--- config.mk ---
export PLATFORM = asap7
export DESIGN_NAME = seq_mult_ctrl
export DESIGN_NICKNAME = d
export VERILOG_FILES = /design/src/rtl/mult_pkg.sv /design/src/rtl/seq_mult_ctrl_step_counter.sv /design/src/rtl/seq_mult_ctrl.sv
export SDC_FILE = /design/constraint.sdc
export NUM_CORES = 1
export LEC_CHECK = 0
export ABC_AREA = 1
export BUFFER_PORTS_ARGS = -buffer_cell BUFx2_ASAP7_75t_R
export CORE_MARGIN = 1.5
export CORE_UTILIZATION = 60
export CORNER = WC
export CTS_BUF_LIST = BUFx2_ASAP7_75t_R
export DETAILED_ROUTE_END_ITERATION = 16
export GPL_TIMING_DRIVEN = 0
export PLACE_DENSITY = 0.89
export SLEW_MARGIN = 25
export SYNTH_ARGS = -nofsm -noshare
export SYNTH_HDL_FRONTEND = slang
export SYNTH_SLANG_ARGS = --single-unit
--- constraint.sdc ---
# times in ps, capacitances in fF
create_clock -name clk -period 540 [get_ports clk]
set_clock_uncertainty 20 [all_clocks]
set_input_delay 27 -clock clk [delete_from_list [all_inputs] [get_ports clk]]
set_output_delay 27 -clock clk [all_outputs]
set_load 2 [all_outputs]
--- src/rtl/mult_pkg.sv ---
// Shared definitions for the shift-add multiplier: FSM state encodings and default width.
package mult_pkg;

  localparam int MULT_N = 8;

  typedef enum logic [1:0] {
    ST_IDLE = 2'd0,
    ST_RUN  = 2'd1,
    ST_DONE = 2'd2
  } state_e;

endpackage

--- src/rtl/seq_mult_ctrl_step_counter.sv ---
// Terminal-count step counter: counts strobes up to TC, then holds until cleared.
module step_counter #(
  parameter int W  = 4,
  parameter int TC = 8
) (
  input  logic clk,
  input  logic rst,
  input  logic clr,
  input  logic count_up,
  output logic count_cout
);

  logic [W-1:0] count_q;

  assign count_cout = (count_q == W'(TC));

  always_ff @(posedge clk or posedge rst) begin
    if (rst) begin
      count_q <= '0;
    end else if (clr) begin
      count_q <= '0;
    end else if (count_up && !count_cout) begin
      count_q <= count_q + W'(1);
    end
  end

endmodule

--- src/rtl/seq_mult_ctrl.sv ---
// Sequential shift-add unsigned multiplier with start/in_ready request and
// out_valid/out_ready result handshakes; one add-and-shift step per RUN cycle.
module seq_mult_ctrl
  import mult_pkg::*;
#(
  parameter int N = MULT_N
) (
  input  logic           clk,
  input  logic           rst,
  input  logic           start,
  output logic           in_ready,
  input  logic [N-1:0]   in_a,
  input  logic [N-1:0]   in_b,
  output logic           out_valid,
  input  logic           out_ready,
  output logic [2*N-1:0] product,
  output logic           busy
);

  localparam int CNT_W = $clog2(N + 1);

  state_e         state_q;
  logic [N-1:0]   mcand_q;
  logic [2*N-1:0] acc_q;
  logic [2*N-1:0] acc_d;
  logic [2*N-1:0] product_q;
  logic           in_ready_q;
  logic           out_valid_q;
  logic           busy_q;
  logic [N:0]     sum_d;
  logic           step_clr;
  logic           step_up;
  logic           step_done;

  // Upper half plus (optionally) the multiplicand, carry kept in bit N.
  assign sum_d = acc_q[0] ? ({1'b0, acc_q[2*N-1:N]} + {1'b0, mcand_q})
                          : {1'b0, acc_q[2*N-1:N]};
  assign acc_d = (2*N)'({sum_d, acc_q[N-1:0]} >> 1);

  assign step_clr = (state_q == ST_IDLE) && start;
  assign step_up  = (state_q == ST_RUN) && !step_done;

  step_counter #(
    .W  (CNT_W),
    .TC (N)
  ) u_step_counter (
    .clk        (clk),
    .rst        (rst),
    .clr        (step_clr),
    .count_up   (step_up),
    .count_cout (step_done)
  );

  always_ff @(posedge clk or posedge rst) begin
    if (rst) begin
      state_q     <= ST_IDLE;
      mcand_q     <= '0;
      acc_q       <= '0;
      product_q   <= '0;
      in_ready_q  <= 1'b1;
      out_valid_q <= 1'b0;
      busy_q      <= 1'b0;
    end else begin
      case (state_q)
        ST_IDLE: begin
          if (start) begin
            mcand_q    <= in_a;
            acc_q      <= {{N{1'b0}}, in_b};
            state_q    <= ST_RUN;
            in_ready_q <= 1'b0;
            busy_q     <= 1'b1;
          end
        end
        ST_RUN: begin
          if (step_done) begin
            state_q     <= ST_DONE;
            product_q   <= acc_q;
            out_valid_q <= 1'b1;
          end else begin
            acc_q <= acc_d;
          end
        end
        ST_DONE: begin
          // start is deliberately not looked at here; requests are never queued.
          if (out_ready) begin
            state_q     <= ST_IDLE;
            out_valid_q <= 1'b0;
            busy_q      <= 1'b0;
            in_ready_q  <= 1'b1;
          end
        end
        default: begin
          state_q     <= ST_IDLE;
          out_valid_q <= 1'b0;
          busy_q      <= 1'b0;
          in_ready_q  <= 1'b1;
        end
      endcase
    end
  end

  assign in_ready  = in_ready_q;
  assign out_valid = out_valid_q;
  assign busy      = busy_q;
  assign product   = product_q;

endmodule

# Word-level counts from Yosys, hierarchy flattened
# Cells that the tools add are included.
# word_totals
regBits	49
output_inout_bits	19
wordCells	50
in_bits	20
# op_classes
n_addsub	2
n_mux	18
reduce_logical	13
eq_ne	7
bitwise	2
# op_table
op	count
$mux W16	2
$pmux W16 S2	1
$reduce_and A3 Y1	4
$add A8 B8 Y9	1
$mux W9	1
$pmux W1 S3	3
$mux W4	2
$mux W2	3
$ne A2 B2 Y1 const B	3
$pmux W2 S3	1
$mux W1	5
$add A4 B1 Y4 const B	1
$eq A4 B4 Y1 const B	1
$reduce_and A2 Y1	2
$reduce_bool A2 Y1	2
$logic_and A1 B1 Y1	3
$eq A2 B1 Y1 const B	1
$eq A2 B2 Y1 const B	1
$logic_not A2 Y1	1
$ne A2 B1 Y1 const B	1
$not A1 Y1	2
$logic_not A1 Y1	1

# Depth between registers and ports, before layout
# Gate-level depths: netlist of run 1.
# depth
ltp_word	6
ltp_mapped	9
depth_no_buf	9

# Hierarchy
# From an unflattened synthesis of run 1, not the netlist that was laid out.
# unflattened
cells_unflattened	304
area_unflattened_um2	41.261
# modules_own_cells
module	cells_each	area_each_um2	seq_area_each_um2	n_inst
seq_mult_ctrl	277	37.602	17.059	1
step_counter	27	3.660	1.516	1

# Least setup slack after synthesis of run 1
# OpenSTA, ideal clock, no wires.
# synth_path
kind	register to register
from	register state_q[1]
to	register acc_q[7]
required_time_ps	486.0
t_arrival_ps	360.6
path_buffers	2
period_less_slack_ps	414.6
setup_time_ps	34.0
path_slack_ps	125.4
stages_incl_launch_ff	8
path_cell_list	DFFASRHQNx1 > AND3x1 > BUFx3 > INVx1 > AND2x6 > INVx8 > BUFx12f > OA21x2
# synth_between
elab_chain_len	3
word_cells_on_any_way	7
classes_between	eq/ne: 3; mux: 1; reduce/logical: 3
# synth_rtl
element	line	text
start: declaration	seq_mult_ctrl.sv:22	state_e state_q;
start signal: assignment	seq_mult_ctrl.sv:56	state_q <= ST_IDLE;
start signal: assignment	seq_mult_ctrl.sv:69	state_q <= ST_RUN;
start signal: assignment	seq_mult_ctrl.sv:76	state_q <= ST_DONE;
$eq A2 B1 Y1 or $logic_not A2 Y1 (tied branches)	seq_mult_ctrl.sv:64	case (state_q)
$ne A2 B2 Y1 (no line) or $reduce_bool A2 Y1 (tied branches)	--	
$reduce_and A3 Y1 (no line)	--	
end signal: assignment	seq_mult_ctrl.sv:68	acc_q <= {{N{1'b0}}, in_b};
end: declaration	seq_mult_ctrl.sv:24	logic [2*N-1:0] acc_q;
# Parallel ways exist; a longest one is shown, timed or not.
# A chain may end at the register's enable or synchronous reset.

# Worst setup path in the final report of run 1
# Ends and elaborated chain as after synthesis.

==> results.txt, run 1 <==
The routed layout has 3026 vias. For this run, the top clock speed supported by timing is 2.14 GHz. The average size of a mapped cell is 0.136 sq um. In this run the cell area of the synthesized design comes to 41.6 sq um. The top fanout value on the critical path came out at 10. At the end of routability-driven placement, the weighted congestion stood at 0.527.

From bottom edge to top edge, the die measures 11.3 um. The first routing iteration left 35 violations. The final critical delay including setup and external delays is 467 ps. The post-layout instance count excluding filler cells is 508.

The cell area power density came out at 10300 nW/um^2. The clock sink count is 49. After legalization and detailed placement, the total HPWL measured 579 um. The count of different cell masters after synthesis is 28. The post-CTS clock slew at the launch and capture registers of the worst setup and hold paths is 67 ps. The fraction of post-synthesis cell area in the top cell type by area is 44.6%.

The max-cap check violation count came out at 0. In this run the deepest clock path goes through 2 buffers. The final number of hold-violating endpoints came out at 0. The share of layout cells above drive strength 1 is 32.1%. The clock insertion delay at the later pin of the skew report came out at 86 ps. Setup repair after global routing left no endpoint under its margin. By count the netlist is led by NOR2x1, DFFASRHQNx1, INVx1.

TritonCTS built the clock tree. Summed over all instances, the cell type with the most area after synthesis is DFFASRHQNx1. The overall routing resource usage is 7.82%. For this configuration, the core starts out at a cell density of 62.2%.

The width of the die came out at 11.3 um. The number of pins with negative max-slew slack in the final report is 0. The worst setup path is launched from a register. The count of unresolved DRC violations after routing is 0. The critical path is of the register to register type. The post-route total power is 0.544 mW. In the synthesized netlist the dominant register cell turns out to be DFFASRHQNx1.

The tree is rooted in a BUFx2. For this run, the number of Yosys warnings is 1. The area overhead of the layout relative to synthesis is 26.7%.

The wire length reported by the detailed router came out at 801 um. The core footprint came out at 66.9 sq um. The final worst-path cycle share came out at 86.5%. The via count of the first global-routing pass was 2955. Counting every instance in the synthesized netlist gives 307.

The post-route antenna net violation count is 0. The flow ran to the end, and the final reports show no timing, DRC or antenna violations. The sum of negative setup slack came out at 0 ps. The ratio of routed vias to standard cells came out at 5.96. The pin count of the biggest net entering global routing is 26.

The total number of placement rows came out at 30. The relative max-transition margin is 68.3%. Dividing the detail-routed wire length by the instance count gives 1.58 um. The overall die area came out at 128 sq um. The data required time at the worst endpoint came out at 581 ps. The total grt overflow came out at 0. The number of antenna diodes in the final layout is 0. The worst-case IR drop observed on VDD is 2.67 mV. The number of endpoints failing setup at the final stage is 0. The number of placed instances, taps included came out at 455. The tightest min-delay check is of the input pin to register type.

For the pin with the worst max-slew slack, the measured transition is 101 ps. The first-pass GRT wire length came out at 1290 um. For this design the static power due to leakage is 495 nW. The count of H-tree levels built during CTS came out at 2. The sequential area share after synthesis is 44.6%.

During I/O placement, the number of pins put on the boundary was 39. By area the synthesized netlist is led by DFFASRHQNx1, NOR2x1, AO21x1. The share of flip-flops with an asynchronous set or reset after synthesis is 100%. Data arrives at the worst endpoint at 509 ps. Yosys instantiated no cell more often than NOR2x1. The net total in the final layout is 469.

The count of TritonRoute iterations in the first routing pass is 2. The kind of end point of the critical path is a register. The clock buffer count from CTS is 5. The count of buffers added on input and output ports is 38. Synthesis inferred 49 register bits. The post-cts sizing count is 0.
## registers in the layout, indices dropped and copies added (netlist names)
name and flops:
acc_q 16, busy 1, in_ready 1, mcand_q 8
out_valid 1, product 16, state_q 2, u_step_counter.count_q 4
## what timing repair did
action                                 in CTS  in global routing
setup buffers                               0                  0
hold buffers                               44                  2
endpoints found under the hold margin      69                  2
## cell type report
| cell class | count | area, sq um |
|---|---|---|
| clock buffer | 5 | 0.365 |
| buffer | 13 | 1.18 |
| timing repair buffer | 86 | 6.71 |
| tap | 60 | 1.75 |
| inverter | 52 | 2.46 |
| multi-input combinational | 192 | 19.4 |
| sequential | 49 | 18.6 |
| clock inverter | 2 | 0.146 |
| fill | 351 | 14.2 |
| tie | 49 | 2.14 |
## path summary, 6_finish.rpt
check | start | to | slack (ps) | cells past startpoint
max reg2reg | state_q[1]$_DFFE_PP0P_ | acc_q[7]$_DFFE_PP0P_ | 73 | 7
min | in_b[7] | acc_q[7]$_DFFE_PP0P_ | 9 | 6
min in group asynchronous | rst | product[4]$_DFFE_PP0P_ | 15 | 6
max | state_q[1]$_DFFE_PP0P_ | acc_q[7]$_DFFE_PP0P_ | 73 | 7
min reg2reg | acc_q[9]$_DFFE_PP0P_ | acc_q[9]$_DFFE_PP0P_ | 79 | 1
max in group asynchronous | rst | in_ready$_DFFE_PP1P_ | 352 | 8
## through the flow
stage | utilization [%] | hold slack [ps] | setup WS (ps) | instance area, sq um
6_report | 78.8 | 9.24 | 72.7 | 52.7
5_1_grt | 78.8 | 7.80 | 56.8 | 52.7
4_1_cts | 78.5 | 0.534 | 78.9 | 52.6
3_5_place_dp | 73.0 | 17.5 | 90.9 | 48.8
3_3_place_gp | 72.1 | 43.0 | 96.6 | 48.2
2_1_floorplan | - | 17.6 | 125 | 43.7
## critical path, stage by stage (launching register included)
cell and delay [ps]:
DFFASRHQNx1 126, AND3x1 52, BUFx3 45, INVx1 48, AND2x6 63, INVx8 22, BUFx12f 31, OA21x2 31
## where the power goes
part | leakage (nW) | internal [mW] | switching [mW] | total [mW]
registers | 109 | 0.134 | 0.0363 | 0.170
clock network | 6.84 | 0.00872 | 0.0263 | 0.0350
logic | 378 | 0.163 | 0.175 | 0.338
## kinds of logic after synthesis
logic type	after synthesis	share of synthesized area, %
flip-flops	49	44.6
buffers and inverters	65	8.69
adder cells (fa/ha/maj)	1	0.491
XOR/XNOR	13	5.01
AND/OR/NAND/NOR	94	20.8
AO/OA/AOI/OAI	84	20.3
other	1	0.105
## layout by cell type (no fill, tap or decap), drive strengths merged
master     count
TIEHI         49
OA21           7
INV           54
BUF          104
OR3            4
AO22           1
NOR2          53
OR4            1
AND3           5
OAI22          2
FA             1
XOR2           8
NAND2         24
DFFASRHQN     49
NAND3          3
AOI22          1
AND2           4
OAI21         15
XNOR2          5
AO21          50
AOI21          8
## metal layers
metal / track usage [%] / vias to the layer above / wire length (um)
M1: - / 1186 / -
M5: 2.54 / 0 / 30
M6: 0 / 0 / 0
M4: 1.82 / 24 / 75
M7: 0 / - / 0
M3: 17.4 / 186 / 426
M2: 16.1 / 1630 / 269
(Power assumes the default switching activity.)
==> run 2: changes to the inputs <==
CELL_PAD_IN_SITES_DETAIL_PLACEMENT = 1   (was not set)
CELL_PAD_IN_SITES_GLOBAL_PLACEMENT = 1   (was not set)
CORE_UTILIZATION = 48   (was 60)
==> run 2 against run 1 <==
Total power grew 0.59%. Global-route usage shrank 0.50 points. Final cell count grew 1.8%. Cell area grew 0.39%. Die area grew 18%. Critical path type unchanged. Largest power group unchanged.
==> results.txt, run 2 (same netlist as run 1, synthesis figures left out) <==
The number of endpoints failing setup at the final stage was 0 (unchanged). The instance count along the most critical hold path came out at 6 (unchanged). The setup slack of the worst register-to-register path came out at 65 ps (-7 ps). The pin count of the biggest net entering global routing is 23 (-12%). Setup repair after global routing left no endpoint under its margin. The largest incremental delay on the critical path came to 127 ps (about the same). The final instance area is 52.9 sq um (+0.39%). The count of H-tree levels built during CTS is 2 (unchanged).

The TritonCTS clock tree is built. The endpoint identified for the worst register-to-register timing path is acc_q[7]$_DFFE_PP0P_. The sum of negative setup slack is 0 ps (unchanged). The overall routing resource usage came out at 7.32% (-0.50 points).

The number of cells on the worst reg-to-reg path came out at 7 (unchanged). The share of layout cells above drive strength 1 is 32.3% (+0.15 points). The maximum achievable frequency came to 2.11 GHz (-1.6%). The count of unresolved DRC violations after routing is 0 (unchanged). The startpoint identified for the worst register-to-register timing path is state_q[1]$_DFFE_PP0P_. Following the worst setup path forward leads to its endpoint at acc_q[7]$_DFFE_PP0P_.

The final critical delay including setup and external delays is 475 ps (+7.37 ps). The final number of hold-violating endpoints was 0 (unchanged). The worst voltage drop across the vdd grid was 2.50 mV (-6.2%).

The number of placed instances, taps included came out at 463 (+1.8%). The run finished with clean final reports. The post-route antenna net violation count is 0 (unchanged). The global placement routability congestion is 0.540 (+2.4%). The root buffer cell chosen for the clock tree is BUFx2. The critical path class is register to register. The half-perimeter wire length of the detailed placement result came out at 629 um (+8.6%). The total number of placement rows came out at 34 (+13%).

The number of DRC markers in iteration 0 is 40 (+14%). The data required time at the worst endpoint is 584 ps (+3 ps). The clock insertion delay at the later pin of the skew report came out at 89 ps (+3 ps). The relative max-transition margin came to 68.9% (+0.60 points).

The net total in the final layout is 469 (unchanged). The final worst-path cycle share came out at 87.9% (+1.4 points). The maximum clock path buffer count is 2 (unchanged). The post-placement cell area came out at 49.0 sq um (+0.24%). Leaving out fill and tap cells, the most frequent cell in the layout is BUFx2. The count of TritonRoute iterations in the first routing pass is 4 (+2). The critical path goes through AND3x1 -> BUFx3 -> INVx1 -> AND2x6 -> INVx8 -> BUFx12f -> OA21x2. The overall die area came out at 152 sq um (+18%).

The critical path starts at state_q[1]$_DFFE_PP0P_. The endpoint arrival time on the critical path is 519 ps (+10 ps). The core footprint is 85.3 sq um (+27%).

The number of pins with negative max-slew slack in the final report was 0 (unchanged). For this design, the slowest cell found on the critical path is DFFASRHQNx1. The ratio of routed vias to standard cells was 5.88 (-1.3%). The via count of the first global-routing pass is 3072 (+4.0%).

The type of the tightest min-delay check is input pin to register. The width of the die came out at 12.3 um (+8.7%). The wire length per cell after detailed routing came out at 1.67 um (+5.6%). The library cells used most frequently in the layout, excluding fill and tap cells, are BUFx2, NOR2x1, DFFASRHQNx1, TIEHIx1, INVx1. The cell area power density is 10300 nW/um^2 (+0.20%). STA classifies the critical path startpoint as a register. The port buffer count was 38 (unchanged). The clock buffer count from CTS came out at 5 (unchanged).

The I/O pin count is 39 (unchanged). The initial core utilization is 48.8% (-13 points). The total leakage power was 493 nW (-0.33%). The die boundary height came out at 12.3 um (+8.7%). The via count came out at 3039 (+0.43%). The wire length reported by the detailed router came to 861 um (+7.5%). The number of buffers inserted by post-CTS setup repair came out at 0 (unchanged). The post-CTS clock slew at the launch and capture registers of the worst setup and hold paths came out at 73 ps (+5 ps). The max-cap check violation count is 0 (unchanged). The total grt overflow is 0 (unchanged). The post-layout instance count excluding filler cells is 517 (+1.8%). The area overhead of the layout relative to synthesis is 27.2%. The top fanout value on the critical path came out at 10 (unchanged). The pin slew with the least headroom to its limit is 99.5 ps (-1.91 ps).

The kind of end point of the critical path is a register. The clock sink count came out at 49 (unchanged). The total inserted antenna cells is 0 (unchanged).

The first-pass GRT wire length is 1450 um (+12%).
==> run 2: how the worst min path moves through the flow <==
stage              start                     end  slack [ps]
2_1_floorplan    in_a[0]  mcand_q[0]$_DFFE_PP0P_          18
3_3_place_gp     in_a[2]  mcand_q[2]$_DFFE_PP0P_          43
3_5_place_dp         rst  product[2]$_DFFE_PP0P_          30
4_1_cts        out_ready  state_q[1]$_DFFE_PP0P_           4
5_1_grt          in_b[7]    acc_q[7]$_DFFE_PP0P_           5
6_report         in_b[7]    acc_q[7]$_DFFE_PP0P_          10
==> run 2: area by class of cell <==
class / count / area, sq um
Buffer: 13 / 1.18
Inverter: 52 / 2.46
Sequential cell: 49 / 18.6
Tie cell: 49 / 2.14
Clock inverter: 1 / 0.0875
Clock buffer: 7 / 0.510
Timing Repair Buffer: 86 / 6.59
Fill cell: 687 / 32.4
Tap cell: 68 / 1.98
Multi-Input combinational cell: 192 / 19.4
==> run 2: stage by stage <==
stage          hold WS (ps)  worst slack (ps)  power (mW)  utilization [%]
3_3_place_gp           43.0              93.2       0.489             56.8
5_1_grt                4.63              56.1       0.571             62.1
2_1_floorplan          17.6               125       0.449                -
3_5_place_dp           29.7              86.6       0.498             57.4
6_report               9.58              65.3       0.547             62.1
4_1_cts                3.95              76.6       0.547             62.1
==> run 2: where the power goes <==
part	total (mW)	internal [mW]	switching, mW
Combinational	0.339	0.162	0.176
Sequential	0.170	0.134	0.0360
Clock	0.0382	0.0111	0.0271
==> run 2: timing repair <==
item / 4_1_cts / 5_1_grt
hold buffers: 46 / 0
gates resized for setup: 0 / 0
hold endpoints to repair: 69 / 0
endpoints found under the setup margin: 0 / 0
==> run 2: worst max-delay path, delay by kind of cell, from the launching register on <==
kind	cells	cell delay (ps)
AOI/OAI and AO/OA	1	30
buffers and inverters	4	151
and+or+nand+nor	2	118
DFF	1	127
==> run 2: metal layers <==
| metal | GRT usage [%] | wire [um] |
|---|---|---|
| M7 | 0 | 0 |
| M4 | 1.64 | 59 |
| M2 | 15.9 | 325 |
| M6 | 0 | 0 |
| M3 | 15.8 | 450 |
| M5 | 1.93 | 27 |
==> run 3: changes to the inputs <==
CORE_ASPECT_RATIO = 1.75   (was not set)
REMOVE_ABC_BUFFERS = 1   (was not set)
TNS_END_PERCENT = 5   (was not set)
==> run 3 against run 2 <==
Final cell count is 3.7% higher. Total power is 1.1% lower. Worst setup slack worse by 34 ps. Non-clock buffer count is 3 lower. Die area is 1.5% higher. Critical path type unchanged. Highest routed layer unchanged.
==> results.txt, run 3 (same netlist as run 1, synthesis figures left out) <==
The run finished with clean final reports. The total grt overflow is 0 (unchanged). Setup repair after global routing left no endpoint under its margin. The final worst-path setup slack came out at 31.0 ps (-34.3 ps). The overall routing resource usage came to 7.27% (-0.044 points). The sum of negative setup slack came out at 0 ps (unchanged). The post-route antenna net violation count came out at 0 (unchanged). The share of layout cells above drive strength 1 came out at 31.8% (-0.46 points). The overall die area came to 154 sq um (+1.5%).

The logic gate share of total power is 59.8% (-2.1 points). The final critical delay including setup and external delays came out at 509 ps (+34.3 ps). The internal power summed over all cells came out at 0.303 mW (-1.4%). The highest metal layer carrying signal wires in the routed design is M5. The wire length reported by the detailed router came out at 860 um (-0.12%). The worst path buffer plus inverter count is 2 (-2).

The area growth from synthesis to layout is 28.5%. The width of the die is 10.0 um (-18%). The worst voltage drop across the vdd grid is 2.12 mV (-15%). The root buffer cell is BUFx2.

The M2 wire length is 281 um (-14%). The cell area power density is 10100 nW/um^2 (-2.1%). The count of H-tree levels built during CTS is 2 (unchanged). The max-cap check violation count is 0 (unchanged).

The relative max-transition margin came out at 57.9% (-11 points). The initial core utilization was 48.8% (about the same). The via count came to 2979 (-2.0%). The endpoint arrival time on the critical path is 550 ps (+31 ps). The signal on the critical path passes through NAND2x2 -> INVx2 -> NAND2x2 -> AND2x6 -> INVx8 -> NAND2x1 -> OA21x2.

The net switching power of the design was 0.238 mW (-0.61%). The number of DRC markers in iteration 0 came out at 36 (-10%). The final worst-path cycle share came out at 94.3% (+6.4 points).

The detailed-routed wire length on M3 came out at 511 um (+14%). The total number of placement rows came out at 45 (+32%). The clock sink count came out at 49 (unchanged). The worst setup slack after placement came to 48.5 ps (-38.1 ps). The largest incremental delay on the critical path is 130 ps (+4 ps). The maximum clock path buffer count came out at 2 (unchanged). The die boundary height came to 15.3 um (+24%). The TritonCTS clock tree is built.

STA classifies the critical path startpoint as a register. The fraction of power consumed by the clock network came to 7.1% (about the same). The maximum achievable frequency came out at 1.96 GHz (-6.7%). STA classifies the critical path endpoint as a register. In the layout the commonest cells are BUFx2, NOR2x1, DFFASRHQNx1, TIEHIx1, INVx1. The share of total power in sequential cells was 33.1% (+2.0 points). The total inserted antenna cells came out at 0 (unchanged). The pin slew with the least headroom to its limit was 135 ps (+35.2 ps). By startpoint and endpoint, the worst setup path is classified as register to register. The final number of hold-violating endpoints was 0 (unchanged). The clock buffer count from CTS came to 5 (unchanged). The count of unresolved DRC violations after routing came out at 0 (unchanged).

The library cell used most frequently in the layout, excluding fill and tap cells, is BUFx2. The number of pins with negative max-slew slack in the final report came out at 0 (unchanged). The total leakage power was 498 nW (+1.1%). The global placement routability congestion is 0.511 (-5.3%). The first-pass GRT wire length came out at 1440 um (-0.55%).

The data required time at the worst endpoint came out at 581 ps (-3 ps). The number of endpoints failing setup at the final stage is 0 (unchanged). The min-delay analysis places its worst path in the category input pin to register. The count of filler cells inserted in the layout came to 691 (+0.58%). The tightest hold margin is 9.98 ps (+0.405 ps). The gate family responsible for the most delay along the worst path is simple AND/OR/NAND/NOR gates. The half-perimeter wire length of the detailed placement result is 624 um (-0.75%). The clock insertion delay at the later pin of the skew report came out at 88 ps (about the same).

The port buffer count is 38 (unchanged). The share of total power consumed by net switching came out at 43.9% (+0.21 points). The cell that appears most often on the critical path is NAND2x2. The core footprint is 85.3 sq um (about the same). The wire length per cell after detailed routing is 1.60 um (-3.7%). The I/O pin count is 39 (unchanged). The pin count of the biggest net entering global routing came out at 24 (+4.3%). The count of TritonRoute iterations in the first routing pass came out at 2 (-2).

The net total in the final layout is 466 (-0.64%). The area taken by flip-flops and latches came out at 18.6 sq um (unchanged). The post-CTS clock slew at the launch and capture registers of the worst setup and hold paths came out at 69 ps (-3 ps). The M4 wire length came out at 44 um (-25%). The top fanout value on the critical path came out at 18 (+8). The ratio of routed vias to standard cells is 5.56 (-5.4%). The largest individual stage delay along the critical path comes from the cell DFFASRHQNx1. The via count of the first global-routing pass is 3127 (+1.8%). The combined area of the multi-input logic cells is 19.4 sq um (unchanged).
==> run 3: changes by cell type in the layout (fill, tap and decap cells not counted) <==
cell	previous run	this run
BUFx2	100	92
BUFx4f	0	4
BUFx10	1	0
BUFx6f	0	1
INVx4	1	2
==> run 3: final cells by class <==
class	count	share of cell area (%)
clock buffers	6	0.818
clock inverters	2	0.327
inverters	52	4.61
multi-input cells	192	36.2
flip-flops and latches	49	34.7
well taps	90	4.91
tie cells	49	4.01
repair buffers	96	14.3
==> run 3: worst paths after layout <==
check,startpoint,endpoint,slack [ps],depth (start not counted)
worst max-delay path,state_q[1]$_DFFE_PP0P_,acc_q[7]$_DFFE_PP0P_,31,7
worst min-delay path,in_b[7],acc_q[7]$_DFFE_PP0P_,10,6
worst max register to register,state_q[1]$_DFFE_PP0P_,acc_q[7]$_DFFE_PP0P_,31,7
worst min register to register,product[6]$_DFFE_PP0P_,product[6]$_DFFE_PP0P_,81,2
max in group asynchronous,rst,in_ready$_DFFE_PP1P_,424,6
min in group asynchronous,rst,product[2]$_DFFE_PP0P_,23,6
==> run 3: what timing repair did <==
| action | in CTS | in global routing |
|---|---|---|
| hold buffers | 48 | 0 |
| setup buffers | 0 | 0 |
| resized for setup | 0 | 0 |
| hold endpoints to repair | 69 | 0 |
==> run 3: tightest hold or removal path, delay by kind of cell <==
kind                   cells  cell delay [ps]
AO/OA/AOI/OAI              2               53
buffers and inverters      3               62
AND/OR/NAND/NOR            1               10
==> run 3: power by group through the flow <==
stage	Sequential (mW)	Clock, mW	Combinational, mW
6_report	0.179	0.0382	0.324
3_5_place_dp	0.185	0	0.306
3_3_place_gp	0.183	0	0.295
2_1_floorplan	0.178	0	0.260
4_1_cts	0.182	0.0389	0.319
5_1_grt	0.182	0.0420	0.343
==> run 3: per-layer routing <==
| layer | vias to the layer above | GRT usage [%] |
|---|---|---|
| M7 | - | 0 |
| M6 | 0 | 0 |
| M5 | 0 | 1.92 |
| M4 | 25 | 1.41 |
| M3 | 127 | 18.2 |
| M2 | 1646 | 13.0 |
| M1 | 1181 | - |
==> run 3: stage by stage <==
stage,total power [mW],cells,util [%],area (sq um)
final,0.541,536,62.7,53.5
after global routing,0.567,536,62.7,53.5
after CTS,0.540,534,62.4,53.3
after detailed placement,0.491,478,57.6,49.1
after global placement,0.479,470,56.2,47.9
after floorplan,0.438,342,-,42.5
